File: config.mk
export PLATFORM = asap7
export DESIGN_NAME = conv_window_addr_gen
export DESIGN_NICKNAME = d
export VERILOG_FILES = /design/src/rtl/conv_window_addr_gen.sv
export SDC_FILE = /design/constraint.sdc
export NUM_CORES = 1
export LEC_CHECK = 0
export BUFFER_PORTS_ARGS = -buffer_cell BUFx2_ASAP7_75t_R
export CAP_MARGIN = 40
export CORE_MARGIN = 2
export CORE_UTILIZATION = 23
export CORNER = BC
export DETAILED_ROUTE_END_ITERATION = 10
export GPL_TIMING_DRIVEN = 0
export PLACE_DENSITY = 0.41
export SETUP_SLACK_MARGIN = 20.0
export SLEW_MARGIN = 20
export SYNTH_ARGS = -nofsm -noshare
export SYNTH_HDL_FRONTEND = slang
export SYNTH_SLANG_ARGS = --single-unit
File: constraint.sdc
# times in ps, capacitances in fF
create_clock -name clk -period 1080 [get_ports clk]
set_input_delay 216 -clock clk [delete_from_list [all_inputs] [get_ports clk]]
set_output_delay 216 -clock clk [all_outputs]
set_load 1 [all_outputs]
File: src/rtl/conv_window_addr_gen.sv
`timescale 1ns/1ps
// conv_window_addr_gen
//   Scans every valid KxK window of an IMG_H x IMG_W image in row-major order.
//   For each tap of each window it issues an image address and a filter address
//   over a valid/ready handshake. A start/done pair hooks it to the top controller.
//
//   state   | meaning
//   --------+--------------------------------------------------------------
//   ST_IDLE | waiting for start, all outputs 0
//   ST_RUN  | addr_valid high, tap advances on addr_valid & addr_ready
//   ST_DONE | one-cycle done pulse, counters back at 0
//
// Ports
//   clk, rst         single clock, synchronous active-high reset
//   start            begins a scan (sampled in ST_IDLE only)
//   busy, done       status toward the top controller
//   addr_valid/ready tap handshake
//   img_addr         (out_row+i)*IMG_W + (out_col+j)
//   flt_addr         i*K + j
//   win_last         last tap of the current window
//   out_row/out_col  output-pixel position of the current window
module conv_window_addr_gen #(
  parameter int IMG_W  = 8,
  parameter int IMG_H  = 8,
  parameter int K      = 3,
  parameter int ADDR_W = 6,
  parameter int CNT_W  = 4
) (
  input  logic                 clk,
  input  logic                 rst,
  input  logic                 start,
  output logic                 busy,
  output logic                 done,
  output logic                 addr_valid,
  input  logic                 addr_ready,
  output logic [ADDR_W-1:0]    img_addr,
  output logic [2*CNT_W-1:0]   flt_addr,
  output logic                 win_last,
  output logic [CNT_W-1:0]     out_row,
  output logic [CNT_W-1:0]     out_col
);

  localparam int FLT_W = 2 * CNT_W;
  localparam logic [CNT_W-1:0] LAST_TAP = CNT_W'(K - 1);
  localparam logic [CNT_W-1:0] LAST_COL = CNT_W'(IMG_W - K);
  localparam logic [CNT_W-1:0] LAST_ROW = CNT_W'(IMG_H - K);

  typedef enum logic [1:0] {
    ST_IDLE = 2'd0,
    ST_RUN  = 2'd1,
    ST_DONE = 2'd2
  } state_t;

  state_t state_q, state_d;

  logic [CNT_W-1:0] r_q, r_d, c_q, c_d, i_q, i_d, j_q, j_d;

  logic              busy_q, busy_d;
  logic              done_q, done_d;
  logic              valid_q, valid_d;
  logic [ADDR_W-1:0] img_q, img_d;
  logic [FLT_W-1:0]  flt_q, flt_d;
  logic              wl_q, wl_d;
  logic [CNT_W-1:0]  row_q, row_d;
  logic [CNT_W-1:0]  col_q, col_d;
  logic              run_d;

  always_comb begin
    state_d = state_q;
    r_d     = r_q;
    c_d     = c_q;
    i_d     = i_q;
    j_d     = j_q;

    case (state_q)
      ST_IDLE: begin
        if (start) begin
          state_d = ST_RUN;
          r_d     = '0;
          c_d     = '0;
          i_d     = '0;
          j_d     = '0;
        end
      end
      ST_RUN: begin
        // addr_valid is always high here, so ready alone marks a handshake.
        if (addr_ready) begin
          if (j_q != LAST_TAP) begin
            j_d = j_q + 1'b1;
          end else begin
            j_d = '0;
            if (i_q != LAST_TAP) begin
              i_d = i_q + 1'b1;
            end else begin
              i_d = '0;
              if (c_q != LAST_COL) begin
                c_d = c_q + 1'b1;
              end else begin
                c_d = '0;
                if (r_q != LAST_ROW) begin
                  r_d = r_q + 1'b1;
                end else begin
                  r_d     = '0;
                  state_d = ST_DONE;
                end
              end
            end
          end
        end
      end
      ST_DONE: begin
        state_d = ST_IDLE;
      end
      default: begin
        state_d = ST_IDLE;
      end
    endcase
  end

  // Outputs are built from next-state values so they land in registers and
  // stay bit-stable under backpressure (counters simply do not move).
  always_comb begin
    run_d   = (state_d == ST_RUN);
    busy_d  = (state_d != ST_IDLE);
    done_d  = (state_d == ST_DONE);
    valid_d = run_d;
    img_d   = '0;
    flt_d   = '0;
    wl_d    = 1'b0;
    row_d   = '0;
    col_d   = '0;
    if (run_d) begin
      img_d = ADDR_W'((32'(r_d) + 32'(i_d)) * 32'(IMG_W) + 32'(c_d) + 32'(j_d));
      flt_d = FLT_W'(32'(i_d) * 32'(K) + 32'(j_d));
      wl_d  = (i_d == LAST_TAP) && (j_d == LAST_TAP);
      row_d = r_d;
      col_d = c_d;
    end
  end

  always_ff @(posedge clk) begin
    if (rst) begin
      state_q <= ST_IDLE;
      r_q     <= '0;
      c_q     <= '0;
      i_q     <= '0;
      j_q     <= '0;
      busy_q  <= 1'b0;
      done_q  <= 1'b0;
      valid_q <= 1'b0;
      img_q   <= '0;
      flt_q   <= '0;
      wl_q    <= 1'b0;
      row_q   <= '0;
      col_q   <= '0;
    end else begin
      state_q <= state_d;
      r_q     <= r_d;
      c_q     <= c_d;
      i_q     <= i_d;
      j_q     <= j_d;
      busy_q  <= busy_d;
      done_q  <= done_d;
      valid_q <= valid_d;
      img_q   <= img_d;
      flt_q   <= flt_d;
      wl_q    <= wl_d;
      row_q   <= row_d;
      col_q   <= col_d;
    end
  end

  assign busy       = busy_q;
  assign done       = done_q;
  assign addr_valid = valid_q;
  assign img_addr   = img_q;
  assign flt_addr   = flt_q;
  assign win_last   = wl_q;
  assign out_row    = row_q;
  assign out_col    = col_q;

endmodule

* After elaboration in Yosys (flattened, before gate mapping)
Cells that the tools add are included.
Word-level totals: memory bits (read-only) 0, register bits after elaboration 44, logic and storage cells 65, bits of input ports 4, memories 0, output and inout port bits 26, bits in latches 0, RAM bits 0
Operators by class: $lt $le $gt $ge 0, multiplexer cells 29, divide/modulo/power cells 0, shift-type cells 0, reduce and logical (&&, ||, !) cells 4, $add $sub $neg 8, multiply operators 1, equal/unequal tests 9, bitwise gates (word level) 1
Operator list (number):
- 4-bit 2-to-1 mux | 18
- 4-bit case mux with 2 select lines | 4
- 4-bit by 1-bit adder with 4-bit output, second input constant | 4
- 6-bit by 4-bit adder with 6-bit output | 2
- 2-bit 2-to-1 mux | 6
- 4-bit by 2-bit equality test with 1-bit output, second input constant | 2
- 4-bit by 2-bit inequality test with 1-bit output, second input constant | 2
- 4-bit by 3-bit inequality test with 1-bit output, second input constant | 2
- 6-bit by 4-bit adder with 7-bit output | 1
- 4-bit by 2-bit multiplier with 6-bit output, second input constant | 1
- 2-bit by 1-bit equality test with 1-bit output, second input constant | 2
- 2-bit case mux with 2 select lines | 1
- 3-bit adder | 1
- 2-bit equality test, second input constant | 1
- 2-bit logical NOT | 1
- 2-bit nonzero test | 1
- 2-bit OR reduction | 1
- 1-bit logical AND | 1
- 1-bit inverter | 1

* Longest topological paths before layout
Gate-level depths: netlist (run 1).
depth after elaboration 10, depth in mapped cells 15, mapped depth without buffers 14

* Least setup slack after synthesis (run 1)
No wires, ideal clock.
path kind in2reg, start point input port addr_ready, end point register flt_q[4] (netlist: flt_addr[4]), buffers on the path 0, stages on the path 13, library setup time 13.4 ps, data arrival time 528.9 ps, setup slack 537.7 ps, required time 1066.6 ps, cell sequence AND5x2 -> NAND2x1 -> OR3x1 -> AO21x1 -> INVx1 -> FAx1 -> NOR2x1 -> FAx1 -> INVx1 -> FAx1 -> INVx1 -> FAx1 -> NOR2x1
On the way: elaborated cells on any way between the ends 11, those cells by class add/sub (1); mul (1); eq/ne (1); mux (6); bitwise (1); reduce/logical (1)
RTL lines:
- from (decl) | RTL line 35 | input logic addr_ready,
- 4-bit 2-to-1 mux | RTL line 87 | if (addr_ready) begin
- 4-bit case mux with 2 select lines | RTL line 75 | case (state_q)
- net i_d[1] | RTL line 56 | logic [CNT_W-1:0] r_q, r_d, c_q, c_d, i_q, i_d, j_q, j_d;
- 4-bit by 2-bit multiplier with 6-bit output | RTL line 134 | flt_d = FLT_W'(32'(i_d) * 32'(K) + 32'(j_d));
- 6-bit by 4-bit adder with 7-bit output | RTL line 134
- to (signal assigned) | RTL line 166 | flt_q <= flt_d;
- to (decl) | RTL line 62 | logic [FLT_W-1:0] flt_q, flt_d;
The timed path passes the listed nets, and every way through them passes these cells. A chain may end at the register's enable or synchronous reset.

* Worst setup path in the final report (run 1)
Same ends and word-level chain as after synthesis.

==> results.tsv, run 1 <==
stage	metric	value	unit
global_routing	grtUsagem2	7.71	%
cts	htreeDepth	2	
global_routing	grtUsagem3	6.62	%
power	leakage	0.0242	µW
global_routing	grt_max_degree	13	
worst_hold_path	hp-class	reg -> reg	
cts	cts_tree	built	
sta	drv_slew	0	
cts	cts_buffers	5	
critical_path	crit_type	in -> reg	
global_routing	grt_pass1_vias	2125	
sta	min_period_over_period	50.2	%
sta	period_minus_slack	542	ps
sta	max_freq	1850	MHz
critical_path	end_kind	flip-flop	
cts	cts_sinks	40	
layout	num-nets-final	314	
global_routing	track_usage	3.50	%
die	die_h	16.1	µm
detailed_routing	dr.pass1.iters	4	
detailed_routing	m3WireLength	332	µm
critical_path	start_kind	input pin	
sta	worstMarginPinSlew	92.0	ps
cts	cts.clk_slew.worst_paths	18	ps
detailed_routing	wl_m2	311	µm
cts	root_buffer	BUFx4	
global_routing	grt_pass1_wl	1140	µm
run_status	outcome	completed	
detailed_routing	via_per_inst	5.84	
critical_path	startpoint	addr_ready	
critical_path	slowest_delay	72	ps
detailed_routing	wl_per_cell	1.84	µm
power	power	104	µW
sta	fin_setup_tns	0	ps
synthesis	netlist_area	33.5	µm²
detailed_routing	detail_route.iter0.violations	59	
global_routing	gr-total-overflow	0	
die	io_pins	30	
detailed_routing	vias	2273	
critical_path	cp_top_family	adder cells	
sta	hold_viol_final	0	
synthesis	postSynthCellCount	266	
cts	clock_latency	43	ps
die	rows	44	
cts	postCtsSetupBuffers	0	
layout	antenna_cells	0	
sta	setup_viol_count_final	0	
critical_path	cpMostUsedCell	FAx1	
die	initial_utilization	23.5	%
synthesis	yosys_warnings	1	
cts	cts_hold_buf	0	
critical_path	slowest_stage	FAx1	
placement	gp_congestion	0.561	
synthesis	ys_seq_area_share	34.8	%
critical_path	critPathBufInv	4	
placement	post-dp-hpwl	567	µm
critical_path	cp.arrival	573	ps
layout	syn_to_final_growth	16.1	%
sta	skew	2.59	ps
global_routing	grt_use_m4	1.44	%
critical_path	required	1111	ps
power	power.density	2670	mW/mm²
sta	grt_setup_unrepaired	no	
job	maxCapViolations	0	
detailed_routing	wl_m4	44	µm
critical_path	r2r_start	j_q[1]$_SDFF_PP0_	
cts	post_cts_resized	0	
cts	clock_path_buffers	2	
placement	io_buffers	26	
layout	fill_cells	683	
global_routing	top_usage_layer	M2	
detailed_routing	ant_nets	0	
die	dieArea	258	µm²
die	core	142	µm²
power	ir_worst_vdd	0.663	mV
synthesis	ys_seq_elements	40	
detailed_routing	post-route-drc-count	0	
synthesis	ys_types	39	
die	die-width	16.1	µm
layout	layout-drive-gt1-share	33.9	%
critical_path	path_cells	BUFx2 -> AND5x2 -> NAND2x1 -> OR3x1 -> AO21x1 -> INVx1 -> FAx1 -> NOR2x1 -> FAx1 -> INVx1 -> FAx1 -> INVx1 -> FAx1 -> NOR2x1	
detailed_routing	drt-total-wl	716	µm
synthesis	avgSynthCellArea	0.126	µm²
worst_hold_path	hp-start	r_q[3]$_SDFF_PP0_	
sta	relSlewSlack	71.3	%
critical_path	critical_path.max_fanout	9	
-- cell families (layout without fill, tap and decap cells) --
logic type / after synthesis / in the layout / synth area share (%)
AOI/OAI and AO/OA: 40 / 40 / 14.8
adders and majority gates: 10 / 10 / 6.09
DFF: 40 / 40 / 34.8
and+or+nand+nor: 106 / 106 / 31.3
xor gates and xnor gates: 7 / 7 / 3.35
other: 1 / 2 / 0.130
buffers and inverters: 62 / 96 / 9.48
-- routing by layer --
metal | vias up | share of wire, %
M7 | - | 0
M6 | 0 | 0
M5 | 0 | 3.8
M4 | 24 | 6.1
M1 | 917 | -
M2 | 1237 | 43
M3 | 95 | 46
-- report_power, final --
| group | switching (µW) | total, µW | internal (µW) |
|---|---|---|---|
| Sequential | 0.285 | 56.4 | 56.1 |
| Combinational | 5.78 | 9.09 | 3.30 |
| Clock | 19.6 | 38.6 | 19.0 |
| Total | 25.7 | 104 | 78.4 |
-- Yosys cell counts, drive strengths merged --
| master | instances | area [µm²] |
|---|---|---|
| OAI21 | 6 | 0.700 |
| NOR3 | 2 | 0.321 |
| AO221 | 2 | 0.292 |
| OR4 | 7 | 0.714 |
| XNOR2 | 4 | 0.642 |
| FA | 10 | 2.04 |
| OA21 | 9 | 0.919 |
| INV | 52 | 2.35 |
| AND2 | 23 | 2.36 |
| BUF | 10 | 0.831 |
| OR5 | 4 | 0.481 |
| DFFHQN | 40 | 11.7 |
| OA22 | 2 | 0.292 |
| OR2 | 5 | 0.437 |
| AND3 | 11 | 0.991 |
| OR3 | 13 | 1.14 |
| XOR2 | 3 | 0.481 |
| AND5 | 5 | 0.758 |
| OAI22 | 1 | 0.146 |
| AO31 | 2 | 0.467 |
| AOI22 | 1 | 0.146 |
| AO32 | 2 | 0.233 |
| NOR2 | 24 | 2.10 |
| AND4 | 6 | 0.612 |
| TIELO | 1 | 0.0437 |
| AO21 | 8 | 0.700 |
| AOI21 | 4 | 0.467 |
| OA31 | 2 | 0.437 |
| NAND3 | 1 | 0.160 |
| AOI211 | 1 | 0.175 |
| NAND2 | 5 | 0.437 |
-- worst paths after layout --
check	to	depth (start not counted)	slack [ps]
setup / recovery	flt_addr[4]$_SDFF_PP0_	14	538
hold / removal	r_q[3]$_SDFF_PP0_	2	60
hold reg to reg	r_q[3]$_SDFF_PP0_	2	60
setup reg to reg	flt_addr[4]$_SDFF_PP0_	14	662
-- tightest hold or removal path, cell delays in order, from the launching register on --
cell	delay, ps
DFFHQNx1	40
XNOR2x2	21
AND3x1	13
-- flip-flops by register name, indices dropped and copies added (netlist names), 4 cells and up --
signal,count
c_q,4
flt_addr,6
i_q,4
img_addr,6
j_q,4
out_col,4
out_row,4
r_q,4
-- cell type report --
cell class	instances	area, µm²	area share (%)
multi-input cells	163	18.6	47.9
flip-flops and latches	40	11.7	30.0
well taps	88	2.57	6.59
inverters	52	2.35	6.03
repair buffers	26	1.90	4.87
plain buffers	10	0.831	2.13
clock buffers	7	0.816	2.10
tie cells	2	0.0875	0.225
clock inverters	1	0.0729	0.187
-- through the flow --
step / hold WS [ps] / setup slack [ps] / util, % / cells / area [µm²]
2_1_floorplan: 58.5 / 538 / - / 267 / 33.6
3_3_place_gp: 59.9 / 491 / 26.7 / 381 / 38.0
3_5_place_dp: 60.5 / 493 / 26.7 / 381 / 38.0
4_1_cts: 61.0 / 537 / 27.3 / 389 / 38.9
5_1_grt: 62.5 / 520 / 27.3 / 389 / 38.9
6_report: 60.4 / 538 / 27.3 / 389 / 38.9
-- cell usage in the layout, fill, tap and decap left out, types with 2 or more instances in the layout --
| cell type | count |
|---|---|
| OR4x1 | 7 |
| XOR2x2 | 3 |
| INVx1 | 48 |
| BUFx4 | 5 |
| DFFHQNx1 | 40 |
| OAI21x1 | 6 |
| AND5x1 | 4 |
| AO221x1 | 2 |
| OR2x2 | 5 |
| AND2x2 | 17 |
| AO31x2 | 2 |
| OA22x2 | 2 |
| OR3x1 | 13 |
| OR5x1 | 3 |
| XNOR2x2 | 4 |
| OA31x2 | 2 |
| AND3x1 | 9 |
| NAND2x1 | 5 |
| BUFx3 | 2 |
| AND4x1 | 6 |
| NOR3x1 | 2 |
| NOR2x1 | 24 |
| INVx3 | 2 |
| INVx2 | 3 |
| TIELOx1 | 2 |
| AO21x1 | 8 |
| AND3x2 | 2 |
| OA21x2 | 9 |
| AOI21x1 | 4 |
| AO32x1 | 2 |
| AND2x4 | 6 |
| BUFx2 | 34 |
| FAx1 | 10 |
(Power assumes the default switching activity.)
==> run 2: changes to the inputs <==
- ABC_AREA: default -> 1
- clock period: 1080 -> 555 ps (I/O delays scaled with it)
==> results.tsv, run 2 <==
stage	metric	value	unit	change
sta	worstMarginPinSlew	72.2	ps	was 92.0 ps
cts	htreeDepth	2		unchanged
detailed_routing	ant_nets	0		unchanged
layout	antenna_cells	0		unchanged
cts	post_cts_resized	0		unchanged
layout	layout-drive-gt1-share	33.6	%	was 33.9%
critical_path	cpMostUsedCell	INVx1		was FAx1
sta	relSlewSlack	77.5	%	was 71.3%
layout	final_common_cell	INVx1		unchanged
critical_path	r2r_cells	15		was 14
synthesis	synth_ff_type	DFFHQNx1		unchanged
layout	syn_to_final_growth	15.1	%	was 16.1%
synthesis	ys_types	33		was 39
global_routing	track_usage	3.24	%	was 3.50%
placement	dp.cells	415		was 381
cts	clock_latency	43	ps	about the same
cts	cts_hold_buf	0		unchanged
detailed_routing	drt-total-wl	672	µm	was 716 µm
detailed_routing	wl_m4	38	µm	was 44 µm
sta	grt_setup_unrepaired	no		unchanged
die	dieArea	270	µm²	was 258 µm²
synthesis	yosys.area.top_type	DFFHQNx1		unchanged
detailed_routing	post-route-drc-count	0		unchanged
die	initial_utilization	23.6	%	was 23.5%
layout	layout.cells.non_filler	423		was 389
power	power.density	4820	mW/mm²	was 2670 mW/mm²
critical_path	required	589	ps	was 1111 ps
detailed_routing	wl_m2	286	µm	was 311 µm
die	rows	45		was 44
critical_path	cp.arrival	430	ps	was 573 ps
worst_hold_path	hold-path-endpoint	busy$_SDFF_PP0_		was r_q[3]$_SDFF_PP0_
global_routing	grt_pass1_vias	2110		was 2,125
critical_path	critPathBufInv	8		was 4
synthesis	synthTopCellsByCount	66 x INVx1, 40 x DFFHQNx1, 29 x NOR2x1, 24 x AND2x2, 19 x NAND2x1		was 48 x INVx1, 40 x DFFHQNx1, 24 x NOR2x1, 17 x AND2x2, 13 x OR3x1
critical_path	cp_top_family	adder cells		unchanged
cts	postCtsSetupBuffers	0		unchanged
layout	layout_common_cells	66 x INVx1, 40 x DFFHQNx1, 36 x BUFx2		was 48 x INVx1, 40 x DFFHQNx1, 34 x BUFx2
synthesis	yosysMostFrequentCell	INVx1		unchanged
power	leakage	0.0253	µW	was 0.0242 µW
sta	max_freq	2530	MHz	
critical_path	r2r_setup_slack	181	ps	was 662 ps
synthesis	ys_seq_area_share	32.8	%	was 34.8%
detailed_routing	wl_per_cell	1.59	µm	was 1.84 µm
die	io_pins	30		unchanged
synthesis	postSynthCellCount	298		was 266
worst_hold_path	hp-start	done$_SDFF_PP0_		was r_q[3]$_SDFF_PP0_
synthesis	ys_seq_elements	40		unchanged
critical_path	end_kind	flip-flop		unchanged
cts	cts_sinks	40		unchanged
placement	io_buffers	26		unchanged
synthesis	yosysTopAreaCellShare	32.8	%	was 34.8%
critical_path	path_cells	BUFx2 -> INVx3 -> NOR3x2 -> AND3x1 -> INVx1 -> AO21x1 -> BUFx2 -> INVx1 -> FAx1 -> OR2x2 -> INVx1 -> FAx1 -> INVx1 -> FAx1 -> INVx1 -> FAx1 -> NOR2x1		was BUFx2 -> AND5x2 -> NAND2x1 -> OR3x1 -> AO21x1 -> INVx1 -> FAx1 -> NOR2x1 -> FAx1 -> INVx1 -> FAx1 -> INVx1 -> FAx1 -> NOR2x1
run_status	outcome	completed		unchanged
critical_path	crit_type	in -> reg		unchanged
sta	drv_slew	0		unchanged
detailed_routing	m3WireLength	326	µm	was 332 µm
cts	cts_buffers	5		unchanged
sta	setup_viol_count_final	0		unchanged
sta	skew	2.97	ps	was 2.59 ps
sta	hold_viol_final	0		unchanged
cts	root_buffer	BUFx4		unchanged
global_routing	grt_pass1_wl	1070	µm	was 1140 µm
placement	gp_congestion	0.514		was 0.561
critical_path	slowest_stage	FAx1		unchanged
placement	place_ws	108	ps	was 493 ps
detailed_routing	vias	2160		was 2,273
critical_path	slowest_delay	46	ps	was 72 ps
sta	min_period_over_period	71.3	%	
sta	period_minus_slack	396	ps	
critical_path	critical_path.max_fanout	7		was 9
global_routing	grt_max_degree	14		was 13
worst_hold_path	hold_depth	2		unchanged
global_routing	gr-total-overflow	0		unchanged
job	maxCapViolations	0		unchanged
layout	num-nets-final	346		was 314
critical_path	start_kind	input pin		unchanged
synthesis	netlist_area	35.5	µm²	was 33.5 µm²
worst_hold_path	hp-class	reg -> reg		unchanged
critical_path	worstSetupPathDepth	17		was 14
placement	post-dp-hpwl	548	µm	was 567 µm
synthesis	yosys-top-cells-area	DFFHQNx1 33%, INVx1 8.1%, NOR2x1 7.1%		was DFFHQNx1 35%, INVx1 6.3%, NOR2x1 6.3%
synthesis	async_reset_ff_share	0	%	unchanged
synthesis	avgSynthCellArea	0.119	µm²	was 0.126 µm²
detailed_routing	dr.pass1.iters	2		was 4
cts	cts.clk_slew.worst_paths	19	ps	was 18 ps
detailed_routing	detail_route.iter0.violations	8		was 59
synthesis	yosys_warnings	1		unchanged
sta	layout_setup_ws	159	ps	was 538 ps
cts	cts_tree	built		unchanged
die	core	150	µm²	was 142 µm²
critical_path	r2r_start	j_q[0]$_SDFF_PP0_		was j_q[1]$_SDFF_PP0_
cts	clock_path_buffers	2		unchanged
die	die-width	16.4	µm	was 16.1 µm
detailed_routing	via_per_inst	5.11		was 5.84
die	die_h	16.4	µm	was 16.1 µm
sta	fin_setup_tns	0	ps	unchanged
power	ir_worst_vdd	1.17	mV	was 0.663 mV
critical_path	r2r_end	flt_addr[4]$_SDFF_PP0_		unchanged
run 2: cell count changes in the layout (fill, tap and decap cells not counted), moves of 6 or more:
cell	previous run	this run
AND2x4	6	0
AND2x2	17	24
OR4x1	7	1
NAND2x1	5	19
INVx1	48	66
AOI21x1	4	13
NAND2x2	0	6
OR3x1	13	0
run 2: per-stage QoR:
step	total power [µW]	util [%]	hold slack (ps)	instance area (µm²)
after floorplan	129	-	53.2	35.6
after global placement	133	26.7	59.3	40.1
after detailed placement	133	26.7	60.0	40.1
after CTS	200	27.2	57.7	40.9
after global routing	204	27.2	60.5	40.9
final	197	27.2	57.2	40.9
run 2: tightest hold or removal path: stages (launching register included):
cell	delay, ps
DFFHQNx1	45
OAI21x1	18
NOR2x1	9
run 2: per-layer routing:
layer / up-vias / global-route usage (%) / part of all wire (%)
M3: 72 / 6.50 / 49
M4: 23 / 1.22 / 5.7
M7: - / 0 / 0
M6: 0 / 0 / 0
M1: 923 / - / -
M2: 1142 / 7.07 / 43
M5: 0 / 0.928 / 3.0
run 2: logic make-up after synthesis:
kind of cell             after synthesis  synth area share [%]
AND/OR/NAND/NOR                      110                  32.0
buffers and inverters                 86                  12.2
AO/OA/AOI/OAI                         45                  14.3
flip-flops                            40                  32.8
adder cells (fa/ha/maj)               10                  5.74
XOR/XNOR                               6                  2.75
other                                  1                 0.123
run 2: area by class of cell:
cell class / count / area [µm²]
fill: 727 / 109
multi-input combinational: 171 / 19.5
sequential: 40 / 11.7
inverter: 75 / 3.50
tap: 90 / 2.62
timing repair buffer: 26 / 1.90
buffer: 11 / 0.846
clock buffer: 6 / 0.627
clock inverter: 2 / 0.175
tie: 2 / 0.0875
run 2: report_power, final:
part | total [µW] | internal (µW) | switching (µW)
Clock | 68.7 | 28.4 | 40.2
Combinational | 18.7 | 6.27 | 12.4
Sequential | 110 | 109 | 0.786
run 2: worst max path at each step:
stage,to,start,slack [ps]
floorplan,flt_addr[4]$_SDFF_PP0_,addr_ready,147
global placement,flt_addr[4]$_SDFF_PP0_,addr_ready,107
detailed placement,flt_addr[4]$_SDFF_PP0_,addr_ready,108
CTS,flt_addr[4]$_SDFF_PP0_,addr_ready,156
global route,flt_addr[4]$_SDFF_PP0_,addr_ready,140
finish,flt_addr[4]$_SDFF_PP0_,addr_ready,159
==> run 3: changes to the inputs <==
- ABC_AREA: 1 -> 0
- clock period: 555 -> 395 ps (I/O delays scaled with it)
==> results.tsv, run 3 (same netlist as run 1, synthesis figures left out) <==
stage	metric	value	unit	change
run_status	outcome	completed		unchanged
critical_path	required	431	ps	was 589 ps
cts	root_buffer	BUFx4		unchanged
die	dieArea	258	µm²	was 270 µm²
critical_path	path_cells	BUFx3 -> INVx2 -> AND4x2 -> AND5x2 -> AND2x4 -> NOR3x1 -> AO21x2 -> XNOR2x2 -> FAx1 -> INVx1 -> OA22x2 -> AND3x1 -> AO221x1 -> AND3x1 -> OA21x2		was BUFx2 -> INVx3 -> NOR3x2 -> AND3x1 -> INVx1 -> AO21x1 -> BUFx2 -> INVx1 -> FAx1 -> OR2x2 -> INVx1 -> FAx1 -> INVx1 -> FAx1 -> INVx1 -> FAx1 -> NOR2x1
power	power	273	µW	was 197 µW
layout	antenna_cells	0		unchanged
global_routing	track_usage	3.42	%	was 3.24%
cts	clock_latency	43	ps	about the same
global_routing	grt_pass1_vias	2188		was 2,110
cts	cts_tree	built		unchanged
critical_path	start_kind	flip-flop		was input pin
layout	layout_common_cells	46 x INVx1, 39 x DFFHQNx1, 35 x BUFx2		was 66 x INVx1, 40 x DFFHQNx1, 36 x BUFx2
sta	setup_viol_count_final	0		unchanged
sta	grt_setup_unrepaired	no		unchanged
critical_path	cp.arrival	400	ps	was 430 ps
layout	finalCoreUtilization	28.0	%	was 27.2%
worst_hold_path	hp-start	rst		was done$_SDFF_PP0_
die	rows	44		was 45
critical_path	critPathBufInv	3		was 8
critical_path	startpoint	i_q[1]$_SDFF_PP0_		was addr_ready
die	initial_utilization	23.5	%	was 23.6%
critical_path	crit_type	reg -> reg		was in -> reg
placement	io_buffers	26		unchanged
placement	dp.cells	381		was 415
die	io_pins	30		unchanged
job	maxCapViolations	0		unchanged
detailed_routing	vias	2328		was 2,160
placement	place_ws	-32.9	ps	was 108 ps
cts	clock_path_buffers	2		unchanged
detailed_routing	detail_route.iter0.violations	67		was 8
layout	multi_input_area	19.0	µm²	was 19.5 µm²
cts	htreeDepth	2		unchanged
layout	final_common_cell	INVx1		unchanged
power	leakage	0.0253	µW	about the same
sta	holdWs	57.6	ps	was 57.2 ps
sta	skew	3.10	ps	was 2.97 ps
cts	cts_sinks	40		unchanged
sta	layout_setup_ws	30.9	ps	was 159 ps
layout	regArea	11.7	µm²	about the same
layout	fill_cells	675		was 727
detailed_routing	ant_nets	0		unchanged
critical_path	slowest_stage	AND5x2		was FAx1
power	ir_worst_vdd	1.57	mV	was 1.17 mV
layout	syn_to_final_growth	18.7	%	was 15.1%
die	die-width	16.1	µm	was 16.4 µm
detailed_routing	via_per_inst	5.88		was 5.11
sta	period_minus_slack	364	ps	
cts	cts.clk_slew.worst_paths	19	ps	about the same
layout	layout-drive-gt1-share	38.0	%	was 33.6%
critical_path	critical_path.max_fanout	8		was 7
detailed_routing	post-route-drc-count	0		unchanged
critical_path	slowest_delay	37	ps	was 46 ps
cts	cts_hold_buf	0		unchanged
critical_path	r2r_start	i_q[1]$_SDFF_PP0_		was j_q[0]$_SDFF_PP0_
critical_path	cpMostUsedCell	AND3x1		was INVx1
global_routing	grt_max_degree	12		was 14
layout	num-nets-final	321		was 346
detailed_routing	wl_per_cell	1.83	µm	was 1.59 µm
sta	relSlewSlack	69.9	%	was 77.5%
detailed_routing	drt-total-wl	726	µm	was 672 µm
sta	max_freq	2750	MHz	
placement	post-dp-hpwl	575	µm	was 548 µm
layout	layout.cells.non_filler	396		was 423
die	die_h	16.1	µm	was 16.4 µm
placement	gp_congestion	0.569		was 0.514
critical_path	end_kind	flip-flop		unchanged
detailed_routing	dr.pass1.iters	2		unchanged
global_routing	grt_pass1_wl	1120	µm	was 1070 µm
global_routing	gr-total-overflow	0		unchanged
sta	worstMarginPinSlew	96.3	ps	was 72.2 ps
sta	min_period_over_period	92.2	%	
die	core	142	µm²	was 150 µm²
cts	cts_buffers	5		unchanged
sta	hold_viol_final	0		unchanged
critical_path	cp_top_family	simple AND/OR/NAND/NOR gates		was adder cells
worst_hold_path	hp-class	in -> reg		was reg -> reg
power	power.density	6850	mW/mm²	was 4820 mW/mm²
sta	drv_slew	0		unchanged
[run 3: cell count changes in the layout (fill, tap and decap cells not counted), moves of 8 or more]
cell     before  now
OR3x1         0   13
AOI21x1      13    4
INVx1        66   46
NAND2x1      19    4
AND2x2       24   16
BUFx3         0    9
[run 3: metal layers]
layer,global-route usage [%],wire length (µm)
M4,1.52,49
M5,1.13,27
M6,0,0
M3,6.62,338
M7,0,0
M2,7.37,310
[run 3: path summary, 6_finish.rpt]
kind / endpoint / slack [ps] / cells after the start
hold / removal: c_q[0]$_SDFF_PP0_ / 58 / 2
hold reg to reg: r_q[3]$_SDFF_PP0_ / 61 / 2
setup reg to reg: img_addr[5]$_SDFF_PP0_ / 31 / 15
setup / recovery: img_addr[5]$_SDFF_PP0_ / 31 / 15
[run 3: timing repair]
item / in CTS / in global routing
pin swaps: 2 / 2
endpoints found under the hold margin: 0 / 0
gates cloned: 0 / 0
setup buffers: 4 / 3
setup endpoints to repair: 3 / 2
resized for setup: 0 / 3
[run 3: worst reg2reg max path, stage delays in order (launching register included)]
cell and delay (ps):
DFFHQNx1 36, BUFx3 20, INVx2 13, AND4x2 33, AND5x2 37, AND2x4 20, NOR3x1 12, AO21x2 24
XNOR2x2 21, FAx1 33, INVx1 15, OA22x2 21, AND3x1 17, AO221x1 20, AND3x1 20, OA21x2 16
[run 3: final cells by class]
cell class	instances	share of cell area [%]
multi-input combinational	163	47.7
sequential	40	29.3
tap	88	6.44
timing repair buffer	33	6.30
inverter	52	6.01
buffer	10	2.09
clock buffer	8	1.94
tie	2	0.220
[run 3: through the flow]
| stage | cell area, µm² | setup TNS, ps |
|---|---|---|
| 3_3_place_gp | 38.4 | -77.8 |
| 2_1_floorplan | 33.9 | 0 |
| 3_5_place_dp | 38.4 | -79.2 |
| 5_1_grt | 39.8 | 0 |
| 6_report | 39.8 | 0 |
| 4_1_cts | 39.5 | 0 |
[run 3: report_power, final]
part / switching (µW) / internal (µW) / leakage (µW)
clock network: 50.0 / 42.9 / 0.000554
registers: 0.810 / 153 / 0.00663
logic: 16.3 / 9.36 / 0.0181
